==> src/rtl/register_write_arbiter_if.sv <==
// rtl/register_write_arbiter_if.sv - requester/arbiter bus bundle for the shared register write arbiter
//
// Signals:
//   req              requester -> arbiter  N    per-requester write request (level)
//   req_data         requester -> arbiter  N*W  requester i data on [i*W +: W]
//   clear_req        requester -> arbiter  1    clear request from the control path
//   ack              arbiter -> requester  N    one-hot, one-cycle write acknowledge
//   clear_ack        arbiter -> requester  1    one-cycle clear acknowledge
//   reg_write_enable arbiter -> register   1    shared register write enable
//   reg_clear        arbiter -> register   1    shared register synchronous clear
//   reg_data         arbiter -> register   W    shared register data input
//   grant_id         arbiter -> observer   GW   index of the last granted requester
//   busy             arbiter -> observer   1    high while the arbiter is in ACK
// Modports: master (requesters / control path), slave (arbiter).

interface register_write_arbiter_if #(
    parameter int W = 4,
    parameter int N = 4
);
    localparam int GW = $clog2(N);

    logic [N-1:0]   req;
    logic [N*W-1:0] req_data;
    logic           clear_req;
    logic [N-1:0]   ack;
    logic           clear_ack;
    logic           reg_write_enable;
    logic           reg_clear;
    logic [W-1:0]   reg_data;
    logic [GW-1:0]  grant_id;
    logic           busy;

    modport master (
        output req, req_data, clear_req,
        input  ack, clear_ack, reg_write_enable, reg_clear, reg_data, grant_id, busy
    );

    modport slave (
        input  req, req_data, clear_req,
        output ack, clear_ack, reg_write_enable, reg_clear, reg_data, grant_id, busy
    );
endinterface

==> src/rtl/register_write_arbiter.sv <==
// rtl/register_write_arbiter.sv - round-robin write arbiter sharing one W-bit register between N requesters
//
// Ports:
//   clk      in  rising-edge clock
//   reset_n  in  asynchronous active-low reset
//   bus      register_write_arbiter_if.slave (requests in; acks, register strobes, grant_id, busy out)
// Build option:
//   REGISTER_WRITE_ARBITER_FIXED_PRIORITY_EN - when defined, the lowest-index request wins and no
//   round-robin pointer exists; clear priority and the FSM are unchanged.

module register_write_arbiter #(
    parameter int W = 4,
    parameter int N = 4
) (
    input  logic                     clk,
    input  logic                     reset_n,
    register_write_arbiter_if.slave  bus
);
    localparam int GW = $clog2(N);

    typedef enum logic {
        ARB = 1'b0,
        ACK = 1'b1
    } state_t;

    state_t          r_state;
    logic [N-1:0]    r_ack;
    logic            r_clear_ack;
    logic            r_reg_write_enable;
    logic            r_reg_clear;
    logic [W-1:0]    r_reg_data;
    logic [GW-1:0]   r_grant_id;
    logic            r_busy;

    state_t          w_state_next;
    logic [N-1:0]    w_ack_next;
    logic            w_clear_ack_next;
    logic            w_reg_write_enable_next;
    logic            w_reg_clear_next;
    logic [W-1:0]    w_reg_data_next;
    logic [GW-1:0]   w_grant_id_next;

    logic            w_found;
    logic [GW-1:0]   w_winner;
    logic [W-1:0]    w_win_data;
    int              w_base;
    int              w_sum;

`ifdef REGISTER_WRITE_ARBITER_FIXED_PRIORITY_EN
    assign w_base = 0;
`else
    logic [GW-1:0]   r_ptr;
    logic [GW-1:0]   w_ptr_next;
    logic [GW-1:0]   w_ptr_inc;

    assign w_base    = int'(r_ptr);
    // Explicit wrap keeps this correct for non-power-of-two N.
    assign w_ptr_inc = (w_winner == GW'(N - 1)) ? '0 : w_winner + 1'b1;
`endif

    // Cyclic search starting at w_base; the first set request seen wins.
    always_comb begin
        w_found    = 1'b0;
        w_winner   = '0;
        w_win_data = '0;
        w_sum      = 0;
        for (int k = 0; k < N; k++) begin
            w_sum = w_base + k;
            if (w_sum >= N) begin
                w_sum = w_sum - N;
            end
            if (!w_found && bus.req[w_sum]) begin
                w_found    = 1'b1;
                w_winner   = GW'(w_sum);
                w_win_data = bus.req_data[w_sum*W +: W];
            end
        end
    end

    always_comb begin
        w_state_next            = r_state;
        w_ack_next              = '0;
        w_clear_ack_next        = 1'b0;
        w_reg_write_enable_next = 1'b0;
        w_reg_clear_next        = 1'b0;
        w_reg_data_next         = r_reg_data;
        w_grant_id_next         = r_grant_id;
`ifndef REGISTER_WRITE_ARBITER_FIXED_PRIORITY_EN
        w_ptr_next              = r_ptr;
`endif
        case (r_state)
            ARB: begin
                // Clear outranks every write and leaves the pointer alone.
                if (bus.clear_req) begin
                    w_reg_clear_next = 1'b1;
                    w_clear_ack_next = 1'b1;
                    w_state_next     = ACK;
                end else if (w_found) begin
                    w_reg_write_enable_next = 1'b1;
                    w_reg_data_next         = w_win_data;
                    w_ack_next[w_winner]    = 1'b1;
                    w_grant_id_next         = w_winner;
`ifndef REGISTER_WRITE_ARBITER_FIXED_PRIORITY_EN
                    w_ptr_next              = w_ptr_inc;
`endif
                    w_state_next            = ACK;
                end
            end
            ACK: begin
                // Requests are ignored here so requesters have a cycle to drop req.
                w_state_next = ARB;
            end
            default: begin
                w_state_next = ARB;
            end
        endcase
    end

    always_ff @(posedge clk or negedge reset_n) begin
        if (!reset_n) begin
            r_state            <= ARB;
            r_ack              <= '0;
            r_clear_ack        <= 1'b0;
            r_reg_write_enable <= 1'b0;
            r_reg_clear        <= 1'b0;
            r_reg_data         <= '0;
            r_grant_id         <= '0;
            r_busy             <= 1'b0;
`ifndef REGISTER_WRITE_ARBITER_FIXED_PRIORITY_EN
            r_ptr              <= '0;
`endif
        end else begin
            r_state            <= w_state_next;
            r_ack              <= w_ack_next;
            r_clear_ack        <= w_clear_ack_next;
            r_reg_write_enable <= w_reg_write_enable_next;
            r_reg_clear        <= w_reg_clear_next;
            r_reg_data         <= w_reg_data_next;
            r_grant_id         <= w_grant_id_next;
            // Registered copy of "next state is ACK" so busy tracks the state with no comb path.
            r_busy             <= (w_state_next == ACK);
`ifndef REGISTER_WRITE_ARBITER_FIXED_PRIORITY_EN
            r_ptr              <= w_ptr_next;
`endif
        end
    end

    assign bus.ack              = r_ack;
    assign bus.clear_ack        = r_clear_ack;
    assign bus.reg_write_enable = r_reg_write_enable;
    assign bus.reg_clear        = r_reg_clear;
    assign bus.reg_data         = r_reg_data;
    assign bus.grant_id         = r_grant_id;
    assign bus.busy             = r_busy;

endmodule
==> src/flat_wrapper.sv <==
// flat-port wrapper written by rule: the top's interface ports become plain ports
module register_write_arbiter_flat 
#(
    parameter int W = 4,
    parameter int N = 4
)
  (clk, reset_n, bus_req, bus_req_data, bus_clear_req, bus_ack, bus_clear_ack, bus_reg_write_enable, bus_reg_clear, bus_reg_data, bus_grant_id, bus_busy);
  register_write_arbiter_if #(.W(W), .N(N)) bus_i ();
  input  logic clk;
  input  logic reset_n;
  input wire logic [$bits(bus_i.req)-1:0] bus_req;
  input wire logic [$bits(bus_i.req_data)-1:0] bus_req_data;
  input wire logic [$bits(bus_i.clear_req)-1:0] bus_clear_req;
  output wire logic [$bits(bus_i.ack)-1:0] bus_ack;
  output wire logic [$bits(bus_i.clear_ack)-1:0] bus_clear_ack;
  output wire logic [$bits(bus_i.reg_write_enable)-1:0] bus_reg_write_enable;
  output wire logic [$bits(bus_i.reg_clear)-1:0] bus_reg_clear;
  output wire logic [$bits(bus_i.reg_data)-1:0] bus_reg_data;
  output wire logic [$bits(bus_i.grant_id)-1:0] bus_grant_id;
  output wire logic [$bits(bus_i.busy)-1:0] bus_busy;
  assign bus_i.req = bus_req;
  assign bus_i.req_data = bus_req_data;
  assign bus_i.clear_req = bus_clear_req;
  assign bus_ack = bus_i.ack;
  assign bus_clear_ack = bus_i.clear_ack;
  assign bus_reg_write_enable = bus_i.reg_write_enable;
  assign bus_reg_clear = bus_i.reg_clear;
  assign bus_reg_data = bus_i.reg_data;
  assign bus_grant_id = bus_i.grant_id;
  assign bus_busy = bus_i.busy;
  register_write_arbiter #(.W(W), .N(N)) u_core (.clk(clk), .reset_n(reset_n), .bus(bus_i));
endmodule
==> config.mk <==
export PLATFORM = ihp-sg13g2
export DESIGN_NAME = register_write_arbiter_flat
export DESIGN_NICKNAME = d
export VERILOG_FILES = /design/src/rtl/register_write_arbiter_if.sv /design/src/rtl/register_write_arbiter.sv /design/src/flat_wrapper.sv
export SDC_FILE = /design/constraint.sdc
export NUM_CORES = 1
export LEC_CHECK = 0
export BUFFER_PORTS_ARGS = -buffer_cell sg13g2_buf_4
export CORE_MARGIN = 20
export CORE_UTILIZATION = 41
export CTS_CLUSTER_SIZE = 4
export DETAILED_ROUTE_END_ITERATION = 8
export PLACE_DENSITY_LB_ADDON = 0.05
export SYNTH_ARGS = -nofsm -noshare
export SYNTH_HDL_FRONTEND = slang
export SYNTH_SLANG_ARGS = --single-unit
==> constraint.sdc <==
create_clock -name clk -period 1 [get_ports clk]
set_clock_uncertainty 0.2 [all_clocks]
set_input_delay 0.1 -clock clk [delete_from_list [all_inputs] [get_ports clk]]
set_output_delay 0.1 -clock clk [all_outputs]
set_load 0.02 [all_outputs]
---- After elaboration in Yosys (flattened, before gate mapping) ----
Index checks and enable logic that the tools add are counted.
storage, ports and cells
  logic and storage cells ................. 81
  output and inout bits ................... 14
  bits of input ports ..................... 23
  bits in registers ....................... 15
cells by class
  add/subtract/negate cells ............... 8
  order comparisons ....................... 10
  bitwise logic cells ..................... 2
  reduce and logical (&&, ||, !) cells .... 8
  shift-type cells ........................ 4
  eq/ne operators ......................... 1
  mux-type cells .......................... 41
operator list
  kind                                                                           count
  32-bit by 4-bit less-than comparator with 1-bit output, second input constant  4
  32-bit 2-to-1 mux                                                              4
  16-bit by 32-bit indexed part select with 4-bit output                         4
  32-bit by 4-bit >= comparator with 1-bit output, second input constant         3
  32-bit by 4-bit subtractor with 32-bit output, second input constant           3
  4-bit 2-to-1 mux                                                               7
  1-bit 2-to-1 mux                                                               19
  2-bit 2-to-1 mux                                                               5
  1-bit binary-select mux with 2-bit select                                      4
  2-bit by 2-bit adder with 3-bit output, second input constant                  2
  1-bit logical AND                                                              4
  2-bit by 3-bit subtractor with 4-bit output, second input constant             1
  2-bit by 1-bit adder with 3-bit output, second input constant                  1
  2-bit by 3-bit >= comparator with 1-bit output, second input constant          1
  1-bit logical NOT                                                              3
  2-bit by 3-bit less-than comparator with 1-bit output, second input constant   1
  3-bit AND reduction                                                            1
  2-bit by 1-bit adder with 2-bit output, second input constant                  1
  1-bit demux with 2-bit select                                                  1
  2-bit equality test, second input constant                                     1
  2-bit by 1-bit >= comparator with 1-bit output, second input constant          1
  1-bit inverter                                                                 2
  1-bit case mux with 2 select lines                                             1

---- Longest topological paths before layout ----
Gate-level depths: netlist of the first run.
  depth in word-level cells ............... 22
  mapped depth ............................ 7
  mapped depth without buffers ............ 6

---- Worst setup path before layout of the first run ----
No wires, ideal clock.
  path type ............................... reg-to-reg
  start point ............................. register u_core.r_ptr[0]
  end point ............................... register u_core.r_ack[1], in the netlist u_core.bus.ack[1]
  clock period less this slack ............ 1081 ps
  path slack .............................. -81 ps
  arrival ................................. 756 ps
  required time ........................... 676 ps
  cell stages (with the launch flop) ...... 6
  library setup time ...................... 124 ps
  buffers on the path ..................... 0
  path through ............................ dfrbpq_1 -> nand2b_2 -> o21ai_1 -> a221oi_1 -> and2_1 -> nor2b_1
on the way
  longest elaborated chain between the ends .. 22
  elaborated cells between the ends (all ways) .. 49
  those cells by class .................... add/sub (7); order compare (6); mux (29); reduce/logical (7)
RTL lines
  item                                                                                    line                           text
  start: declaration                                                                      register_write_arbiter.sv:52   logic [GW-1:0] r_ptr;
  start signal: assignment                                                                register_write_arbiter.sv:143  r_ptr <= w_ptr_next;
  branches (longest 19 deep; another with 32-bit by 4-bit subtractor with 32-bit output)  n/a
  4-bit 2-to-1 mux *                                                                      register_write_arbiter.sv:98   end else if (w_found) begin
  4-bit 2-to-1 mux *                                                                      register_write_arbiter.sv:94   if (bus.clear_req) begin
  4-bit 2-to-1 mux *                                                                      register_write_arbiter.sv:91   case (r_state)
  net u_core.w_ack_next[1]                                                                register_write_arbiter.sv:36   logic [N-1:0] w_ack_next;
  end signal: assignment                                                                  register_write_arbiter.sv:134  r_ack <= w_ack_next;
  end: declaration                                                                        register_write_arbiter.sv:27   logic [N-1:0] r_ack;
Mark *: on every way through the listed nets, which the timed path passes. The select of a mux whose other input is x is not followed.
A chain may end at the register's enable or synchronous reset.

---- Worst setup path in the final report of the first run ----
  start point ............................. register u_core.r_ptr[0]
  end point ............................... register u_core.r_reg_data[2], in the netlist u_core.bus.reg_data[2]
on the way
  longest elaborated chain between the ends .. 16
  elaborated cells between the ends (all ways) .. 46
  those cells by class .................... add/sub (7); order compare (4); shift (4); mux (24); reduce/logical (7)
RTL lines
  item                                                                                    line                           text
  branches (longest 16 deep; another with 32-bit by 4-bit subtractor with 32-bit output)  n/a
  end signal: assignment                                                                  register_write_arbiter.sv:138  r_reg_data <= w_reg_data_next;
  end: declaration                                                                        register_write_arbiter.sv:31   logic [W-1:0] r_reg_data;
Several ways; the timed one is not identified. The select of a mux whose other input is x is not followed.

==> results of run 1 <==
## worst reg2reg max path: cells and delay by family (launching register included)
family	cells	stage delay (ns)
AND/OR/NAND/NOR	2	0.21
flip-flops	1	0.21
AO/OA/AOI/OAI	3	0.41
## sequential cells by signal, summed over array words and instances, names as in the netlist
signal,flops
u_core.bus.ack,4
u_core.bus.clear_ack,1
u_core.bus.grant_id,2
u_core.bus.reg_data,4
u_core.bus.reg_write_enable,1
u_core.r_ptr,2
u_core.r_state,1
## synthesized netlist by cell type
library cell	instances	area (sq um)
nor2_1	8	58.06
mux2_1	3	54.43
inv_4	2	21.77
inv_2	2	14.52
a221oi_1	8	116.1
inv_1	9	48.99
buf_1	1	7.258
a22oi_1	7	75.94
a21o_1	2	25.40
nor2_2	1	10.89
o21ai_1	11	99.79
buf_2	1	9.072
nor4_1	2	21.77
or2_1	2	18.14
nor2b_1	3	27.22
nor3_2	1	16.33
buf_8	6	141.5
dfrbpq_1	15	734.8
nand3_1	5	45.36
nor3_1	1	9.072
nand2b_2	2	29.03
a21oi_1	9	81.65
nand2_1	3	21.77
nand4_1	3	32.66
nand2b_1	2	18.14
and2_1	7	63.50
## cell families after synthesis
logic type / Yosys count / synth area share [%]
AND/OR/NAND/NOR: 40 / 20.63
AO/OA/AOI/OAI: 37 / 22.12
buffers and inverters: 21 / 13.48
flip-flops: 15 / 40.75
multiplexers: 3 / 3.019
## final timing paths
path / startpoint / end / slack (ns) / cells after the start
max: u_core.r_ptr[0] / u_core.bus.reg_data[2] / -0.17 / 5
min: bus_req_data[6] / u_core.bus.reg_data[2] / 0.01 / 4
max reg2reg: u_core.r_ptr[0] / u_core.bus.reg_data[2] / -0.17 / 5
min reg2reg: u_core.bus.grant_id[1] / u_core.bus.grant_id[1] / 0.11 / 2
max in group asynchronous: reset_n / u_core.bus.grant_id[1] / 0.09 / 3
min in group asynchronous: reset_n / u_core.bus.grant_id[0] / 0.30 / 2
## power breakdown
group / switching, mW / internal, mW
Sequential: 0.0744 / 1.06
Clock: 0.134 / 0.124
Combinational: 0.566 / 0.628
Total: 0.774 / 1.81
## repair_timing
item	CTS	global route
resized for setup	12	3
setup buffers	3	2
pin swaps	6	5
endpoints found under the setup margin	12	12
hold endpoints to repair	12	0
hold buffers	13	0
## per-stage QoR
stage / util (%) / worst slack, ns / std cells
final: 72.40 / -0.1653 / 209
after CTS: 71.94 / -0.1405 / 208
after floorplan: - / -0.07256 / 116
after detailed placement: 63.46 / -0.1569 / 184
after global placement: 63.46 / -0.1419 / 184
after global routing: 72.40 / -0.2401 / 209
## routing by layer
layer   part of all wire, %  GRT usage, %  vias to the layer above
Metal1                    -             -                      609
Metal2                   54         15.51                      483
Metal3                   44         9.217                       20
Metal4                  2.3             0                        0
Metal5                    0             0                        -
## area by class of cell
| type | count | area, sq um |
|---|---|---|
| Clock buffer | 7 | 59.88 |
| Clock inverter | 1 | 5.443 |
| Fill cell | 184 | 1098 |
| Inverter | 13 | 87.09 |
| Multi-Input combinational cell | 80 | 874.5 |
| Sequential cell | 15 | 738.5 |
| Timing Repair Buffer | 93 | 1114 |
==> key figures, run 1 <==
STA
  – Actual slew at the worst max-slew pin: 0.2159 ns
  – Worst Hold Slack: 0.01247 ns
  – Final WS setup: -0.1653 ns
  – Final Max Slew Viols: 0
  – Setup tns final: -1.551 ns
  – Unrepaired setup endpoints after global routing: true
  – Max-fanout violation count: 0
  – Max-slew headroom: 91.39%
  – Fin crit period: 1.165 ns
  – Fin crit share: 116.5%
  – Endpoints failing setup: 12
  – Final hold vios: 0
  – F_max: 858.2 MHz

Logic synthesis
  – Cell Area, Synth: 1804 sq um
  – Post-synthesis average cell area: 15.55 sq um
  – Warnings, synthesis: 1
  – Synth cell types: 26
  – Mapped Nets: 139
  – Sequential-to-total area share from yosys stat: 40.75%
  – FF+latch count, synth: 15
  – Gate Count Post-Synth: 116

Clocking
  – Root buf cell: buf_2
  – CTS buffer count: 5
  – Clk Latency, worst-skew pair: 0.18 ns
  – Clock transition at path regs: 0.05 ns
  – CTS sink count: 15
  – CTS tree: built
  – CTS max path bufs: 2
  – # H-tree levels: 2

Drt
  – Wl on Metal2: 2.446 mm
  – Post-DRT Antenna Nets: 0
  – Metal4 routed WL: 106 um
  – Metal3 wire length: 1.969 mm
  – DRT iter0 DRCs: 54
  – DRT Wirelength: 4.522 mm
  – Final routed DRC violation total: 0
  – Total number of vias: 1,112
  – 1st-pass router iterations: 4
  – Vias/cell: 5.321
  – Wire length per cell: 21.64 um

Worst setup path
  – CP delay by family, top: compound AO/OA/AOI/OAI gates
  – Worst path max stage delay: 0.21 ns
  – Crit path kind: flip-flop to flip-flop
  – Required time worst endpoint: 0.85 ns
  – Slowest-stage cell, CP: dfrbpq_2
  – CP max FO: 5
  – CP arrival: 1.01 ns
  – Most used cell along the critical path: a221oi_1
  – Setup crit start kind: flip-flop
  – CP Capture Type: flip-flop
  – Worst-path cell chain: nand2b_1 > a221oi_1 > nor3_2 > a221oi_1 > a22oi_1
  – Buffers & Inverters on Critical Path: 0

Cells and area
  – Most frequent cells in the layout: buf_4 (37), buf_1 (32), buf_2 (16)
  – Diode count: 0
  – Layout Nets: 231
  – Area grow syn2layout: 59.66%
  – Final Instance Area: 2879 sq um
  – Most common cell after layout, fill and taps aside: buf_4
  – Layout cell share with drive strength beyond 1: 36.84%

Flow run
  – Max-Cap Viols: 0

Placement
  – GPL Wtd Cong: 0.5020
  – Port bufs: 36
  – DP Area: 2524 sq um
  – HPWL after DPL: 3.508 mm

Global routing
  – Initial antenna violation count: 0
  – Gr usage total: 5.981%
  – Largest net degree at the start of global routing: 9
  – First-pass GRT wire length: 7.279 mm
  – Vias in the first global route: 1,171
  – Total gr overflow: 0

Run status
  – Status: finished, violations left
  – Violated checks: negative setup slack

Floorplan
  – Core area: 3977 sq um
  – Die height: 106.3 um
  – Die ar.: 11,310 sq um
  – FP Rows: 16
  – Tap Cells: 0
  – Die X-Extent: 106.3 um
  – Starting Density: 45.35%
  – Io pins: 37

Power
  – Pwr per Cell Area: 899.1 nW/um^2
  – Tot Pwr: 2.589 mW
  – Leakage: 95.07 nW
  – Peak VDD IR: 0.01323 V

Min path
  – Hold WC Path Type: primary input to flip-flop
Power figures use the tool's default switching activity.
==> run 2, diff against run 1 <==
==> constraint.sdc (replaced) <==
create_clock -name clk -period 1 [get_ports clk]
set_clock_uncertainty 0.2 [all_clocks]
set_input_delay 0.15 -clock clk [delete_from_list [all_inputs] [get_ports clk]]
set_output_delay 0.15 -clock clk [all_outputs]
set_load 0.02 [all_outputs]
==> run 2 against run 1 <==
Compared with the run above: the flow still finishes with violations (negative setup slack); clock power shrank 3%; wire length is 2.3% higher; highest routed layer unchanged; final area fell by 4.9%.
==> key figures, run 2 (same netlist as run 1, synthesis figures left out) <==
Floorplan
  – Io pins: 37
  – Die ar.: 11,310 sq um
  – Die height: 106.3 um
  – Starting Density: 45.35%
  – Die X-Extent: 106.3 um
  – Tap Cells: 0
  – FP Rows: 16
  – Core area: 3977 sq um

Global routing
  – First-pass GRT wire length: 7.437 mm
  – Global route hottest layer: Metal2
  – Grt Metal2 use: 17.57%
  – Gr usage total: 6.208%
  – Vias in the first global route: 1,172
  – Total gr overflow: 0
  – GR Util Metal4: 0.5272%
  – Initial antenna violation count: 0
  – Metal3 Use GR: 8.065%
  – Largest net degree at the start of global routing: 9

Worst setup path
  – CP max FO: 5
  – CP arrival: 1.10 ns
  – Required time worst endpoint: 0.86 ns
  – Crit path kind: flip-flop to flip-flop
  – CP Capture Type: flip-flop
  – Setup crit start kind: flip-flop
  – Worst-case reg-to-reg path depth: 7

STA
  – Fin crit share: 123.7%
  – Max-fanout violation count: 0
  – Setup tns final: -2.175 ns
  – Final WS setup: -0.2371 ns
  – Fin crit period: 1.237 ns
  – Max-slew headroom: 90.92%
  – Endpoints failing setup: 12
  – Final Max Slew Viols: 0
  – Unrepaired setup endpoints after global routing: true
  – F_max: 808.4 MHz
  – Final hold vios: 0
  – Actual slew at the worst max-slew pin: 0.2276 ns
  – Worst Hold Slack: 0.01705 ns

Drt
  – Final routed DRC violation total: 0
  – 1st-pass router iterations: 4
  – Total number of vias: 1,137
  – DRT iter0 DRCs: 62
  – DRT Wirelength: 4.625 mm
  – Wire length per cell: 22.90 um
  – Post-DRT Antenna Nets: 0
  – Vias/cell: 5.629

Clocking
  – # H-tree levels: 2
  – CTS sink count: 15
  – Clock transition at path regs: 0.05 ns
  – CTS tree: built
  – CTS buffer count: 5
  – CTS max path bufs: 2
  – Clk Latency, worst-skew pair: 0.18 ns
  – Root buf cell: buf_2

Cells and area
  – Area grow syn2layout: 51.81%
  – Diode count: 0
  – Fin util: 68.84%
  – Layout Nets: 225
  – Layout cell share with drive strength beyond 1: 35.64%
  – Most frequent cells in the layout: buf_1 (36), buf_4 (36), buf_2 (14)
  – Fillers: 196

Placement
  – Port bufs: 36
  – HPWL after DPL: 3.620 mm
  – GPL Wtd Cong: 0.4779
  – Post-Place Worst Slack: -0.2496 ns

Min path
  – Worst hold stages: 3
  – Hold WC Path Type: primary input to flip-flop

Flow run
  – Max-Cap Viols: 0

Power
  – Peak VDD IR: 0.008712 V
  – Tot Pwr: 2.601 mW
  – Pwr per Cell Area: 949.9 nW/um^2
  – Leakage: 101.9 nW

Run status
  – Violated checks: negative setup slack
  – Status: finished, violations left
run 2: layout make-up:
| cell class | instances | area, sq um | area share, % |
|---|---|---|---|
| repair buffers | 87 | 987.0 | 36.05 |
| clock buffers | 6 | 52.62 | 1.922 |
| multi-input cells | 80 | 863.7 | 31.54 |
| inverters | 13 | 90.72 | 3.313 |
| flip-flops and latches | 15 | 738.5 | 26.97 |
| clock inverters | 1 | 5.443 | 0.1988 |
run 2: power by group:
part / switching, mW / internal, mW / total [mW]
Sequential: 0.0892 / 1.06 / 1.15
Clock: 0.137 / 0.113 / 0.250
Combinational: 0.577 / 0.621 / 1.20
Total: 0.804 / 1.80 / 2.60
run 2: final timing paths:
kind | startpoint | end | slack [ns]
setup / recovery | u_core.r_ptr[0] | u_core.bus.reg_data[2] | -0.24
hold / removal | bus_req_data[2] | u_core.bus.reg_data[2] | 0.02
setup reg to reg | u_core.r_ptr[0] | u_core.bus.reg_data[2] | -0.24
hold reg to reg | u_core.bus.grant_id[1] | u_core.bus.grant_id[1] | 0.10
max in group asynchronous | reset_n | u_core.bus.ack[1] | 0.06
min in group asynchronous | reset_n | u_core.bus.reg_data[0] | 0.35
run 2: layer usage:
layer | wire [um] | part of all wire, %
Metal2 | 2583 | 56
Metal3 | 1724 | 37
Metal4 | 316 | 6.8
Metal5 | 0 | 0
run 2: timing repair:
action / CTS / global route
endpoints found under the hold margin: 12 / 0
gates resized for setup: 14 / 2
hold buffers: 5 / 0
pin swaps: 15 / 7
setup buffers: 8 / 3
setup endpoints to repair: 12 / 13
run 2: metrics by stage:
step,cells,instance area (sq um)
finish,202,2738
global route,202,2738
CTS,200,2718
detailed placement,182,2484
global placement,182,2484
floorplan,116,1860
run 2: critical path: stages, from the launching register on:
cell and delay [ns]:
dfrbpq_2 0.23, buf_8 0.09, inv_4 0.03, a221oi_1 0.22, buf_1 0.13, and2_1 0.08
a221oi_1 0.04, a22oi_1 0.08
==> run 3, diff against run 2 <==
--- a/config.mk
+++ b/config.mk
@@ -7,7 +7,7 @@
 export LEC_CHECK = 0
 export BUFFER_PORTS_ARGS = -buffer_cell sg13g2_buf_4
 export CORE_MARGIN = 20
-export CORE_UTILIZATION = 41
+export CORE_UTILIZATION = 45
 export CTS_CLUSTER_SIZE = 4
 export DETAILED_ROUTE_END_ITERATION = 8
 export PLACE_DENSITY_LB_ADDON = 0.05
==> run 3 against run 2 <==
Compared with the run above: core utilization increased by 4.6 points; combinational power about the same; total power rose by 0.41%; the run still ends with negative setup slack unresolved; worst setup slack gained 0.021 ns; critical path depth down 2; cell count grew 1.5%; final area rose by 2.0%; sequential power about the same; largest cell class unchanged; sequential cell count unchanged; die area decreased by 5.6%.
==> key figures, run 3 (same netlist as run 1, synthesis figures left out) <==
Run status
  – Status: finished, violations left
  – Violated checks: negative setup slack

Min path
  – Hold WC Path Type: primary input to flip-flop
  – Worst hold stages: 3
  – Hold Path End: u_core.bus.reg_data[1]
  – Hold Crit Start: bus_req_data[1]

Worst setup path
  – Worst R2R End: u_core.bus.ack[1]
  – Required time worst endpoint: 0.86 ns
  – Reg2reg start: u_core.r_ptr[0]
  – CP arrival: 1.07 ns
  – Worst-case reg-to-reg path depth: 5
  – CP Capture Type: flip-flop
  – CP max FO: 6
  – Setup crit start kind: flip-flop
  – R2r setup slk: -0.22 ns
  – Crit path kind: flip-flop to flip-flop

Drt
  – Total number of vias: 1,138
  – Metal3 wire length: 1.669 mm
  – Metal4 routed WL: 94 um
  – DRT iter0 DRCs: 92
  – Wire length per cell: 22.10 um
  – 1st-pass router iterations: 4
  – DRT Wirelength: 4.530 mm
  – Final routed DRC violation total: 0
  – Post-DRT Antenna Nets: 0
  – Wl on Metal2: 2.766 mm
  – Vias/cell: 5.551

Power
  – Tot Pwr: 2.611 mW
  – Pwr per Cell Area: 935.2 nW/um^2
  – Clock Power Share: 9.2%
  – Reg power frac: 44.4%
  – Sw power: 0.7890 mW
  – Cell-internal power: 1.822 mW
  – Sw frac: 30.21%
  – Leakage: 86.57 nW
  – Power share of the combinational group: 46.4%
  – Peak VDD IR: 0.007942 V

Clocking
  – CTS sink count: 15
  – Clock transition at path regs: 0.05 ns
  – CTS max path bufs: 2
  – Root buf cell: buf_2
  – # H-tree levels: 2
  – CTS tree: built
  – CTS buffer count: 5
  – Clk Latency, worst-skew pair: 0.17 ns

Cells and area
  – Area grow syn2layout: 54.83%
  – Most frequent cells in the layout: buf_1 (37), buf_4 (36), buf_2 (14)
  – Fillers: 180
  – Diode count: 0
  – Post-Layout Cell Count: 205
  – Fin util: 73.43%
  – FF/Latch Area: 738.5 sq um
  – Final Instance Area: 2792 sq um
  – Layout cell share with drive strength beyond 1: 36.10%
  – Layout Nets: 228
  – Area occupied by multi-input gates: 869.1 sq um
  – Most common cell after layout, fill and taps aside: buf_1

Global routing
  – Metal3 Use GR: 7.906%
  – Vias in the first global route: 1,172
  – GR Util Metal4: 0%
  – First-pass GRT wire length: 7.308 mm
  – Largest net degree at the start of global routing: 9
  – Gr usage total: 6.109%
  – Total gr overflow: 0
  – Grt Metal2 use: 17.91%
  – Global route hottest layer: Metal2
  – Initial antenna violation count: 0

Floorplan
  – FP Rows: 16
  – Starting Density: 47.42%
  – Tap Cells: 0
  – Die X-Extent: 103.3 um
  – Die ar.: 10,670 sq um
  – Core area: 3803 sq um
  – Die height: 103.3 um
  – Io pins: 37

STA
  – Final Max Slew Viols: 0
  – Endpoints failing setup: 12
  – Max-slew headroom: 90.58%
  – Final hold vios: 0
  – Setup tns final: -1.890 ns
  – Fin crit share: 121.6%
  – F_max: 822.6 MHz
  – Actual slew at the worst max-slew pin: 0.2361 ns
  – Fin crit period: 1.216 ns
  – Max-fanout violation count: 0
  – Worst Hold Slack: 0.01643 ns
  – Final WS setup: -0.2156 ns
  – Unrepaired setup endpoints after global routing: true

Placement
  – HPWL after DPL: 3.682 mm
  – DP Area: 2551 sq um
  – Post-Place Worst Slack: -0.2154 ns
  – Port bufs: 36
  – GPL Wtd Cong: 0.4929
  – Number of placed instances, taps included: 187

Flow run
  – Max-Cap Viols: 0
==> run 3: changes by cell type in the layout (fill, tap and decap cells not counted), sizes merged <==
cell	previous run	this run
buf	88	91
==> run 3: worst max path at each step <==
stage,start,to
detailed placement,bus_req[2],u_core.bus.reg_data[0]
floorplan,u_core.r_ptr[0],u_core.bus.ack[1]
global placement,bus_req[2],u_core.bus.reg_data[2]
finish,u_core.r_ptr[0],u_core.bus.ack[1]
global route,u_core.r_ptr[0],u_core.bus.ack[1]
CTS,u_core.r_ptr[1],u_core.bus.reg_data[3]
==> run 3: what timing repair did <==
action / CTS / global route
gates resized for setup: 6 / 9
cloned: 0 / 0
hold buffers: 5 / 0
hold endpoints to repair: 12 / 0
setup endpoints to repair: 12 / 12
pin swaps: 9 / 17
setup buffers: 4 / 4
==> run 3: cell type report <==
| class | instances | area share (%) |
|---|---|---|
| clock buffer | 6 | 1.884 |
| clock inverter | 1 | 0.1949 |
| inverter | 13 | 3.054 |
| multi-input combinational | 80 | 31.12 |
| sequential | 15 | 26.45 |
| timing repair buffer | 90 | 37.30 |
==> run 3: metal layers <==
layer	vias up	share of wire, %
Metal1	604	-
Metal2	507	61
Metal3	27	37
Metal4	0	2.1
Metal5	-	0
==> run 3: worst max-delay path: stages (launching register included) <==
cell and delay, ns:
dfrbpq_2 0.23, nand2b_2 0.11, o21ai_1 0.05, a221oi_1 0.22, and2_2 0.19, nor2b_1 0.10
==> run 3: power by group through the flow <==
stage	Combinational [mW]	Clock (mW)	Sequential [mW]
3_5_place_dp	1.09	0	1.17
6_report	1.21	0.242	1.16
2_1_floorplan	0.529	0	1.22
4_1_cts	1.16	0.246	1.16
5_1_grt	1.31	0.266	1.17
3_3_place_gp	1.05	0	1.16
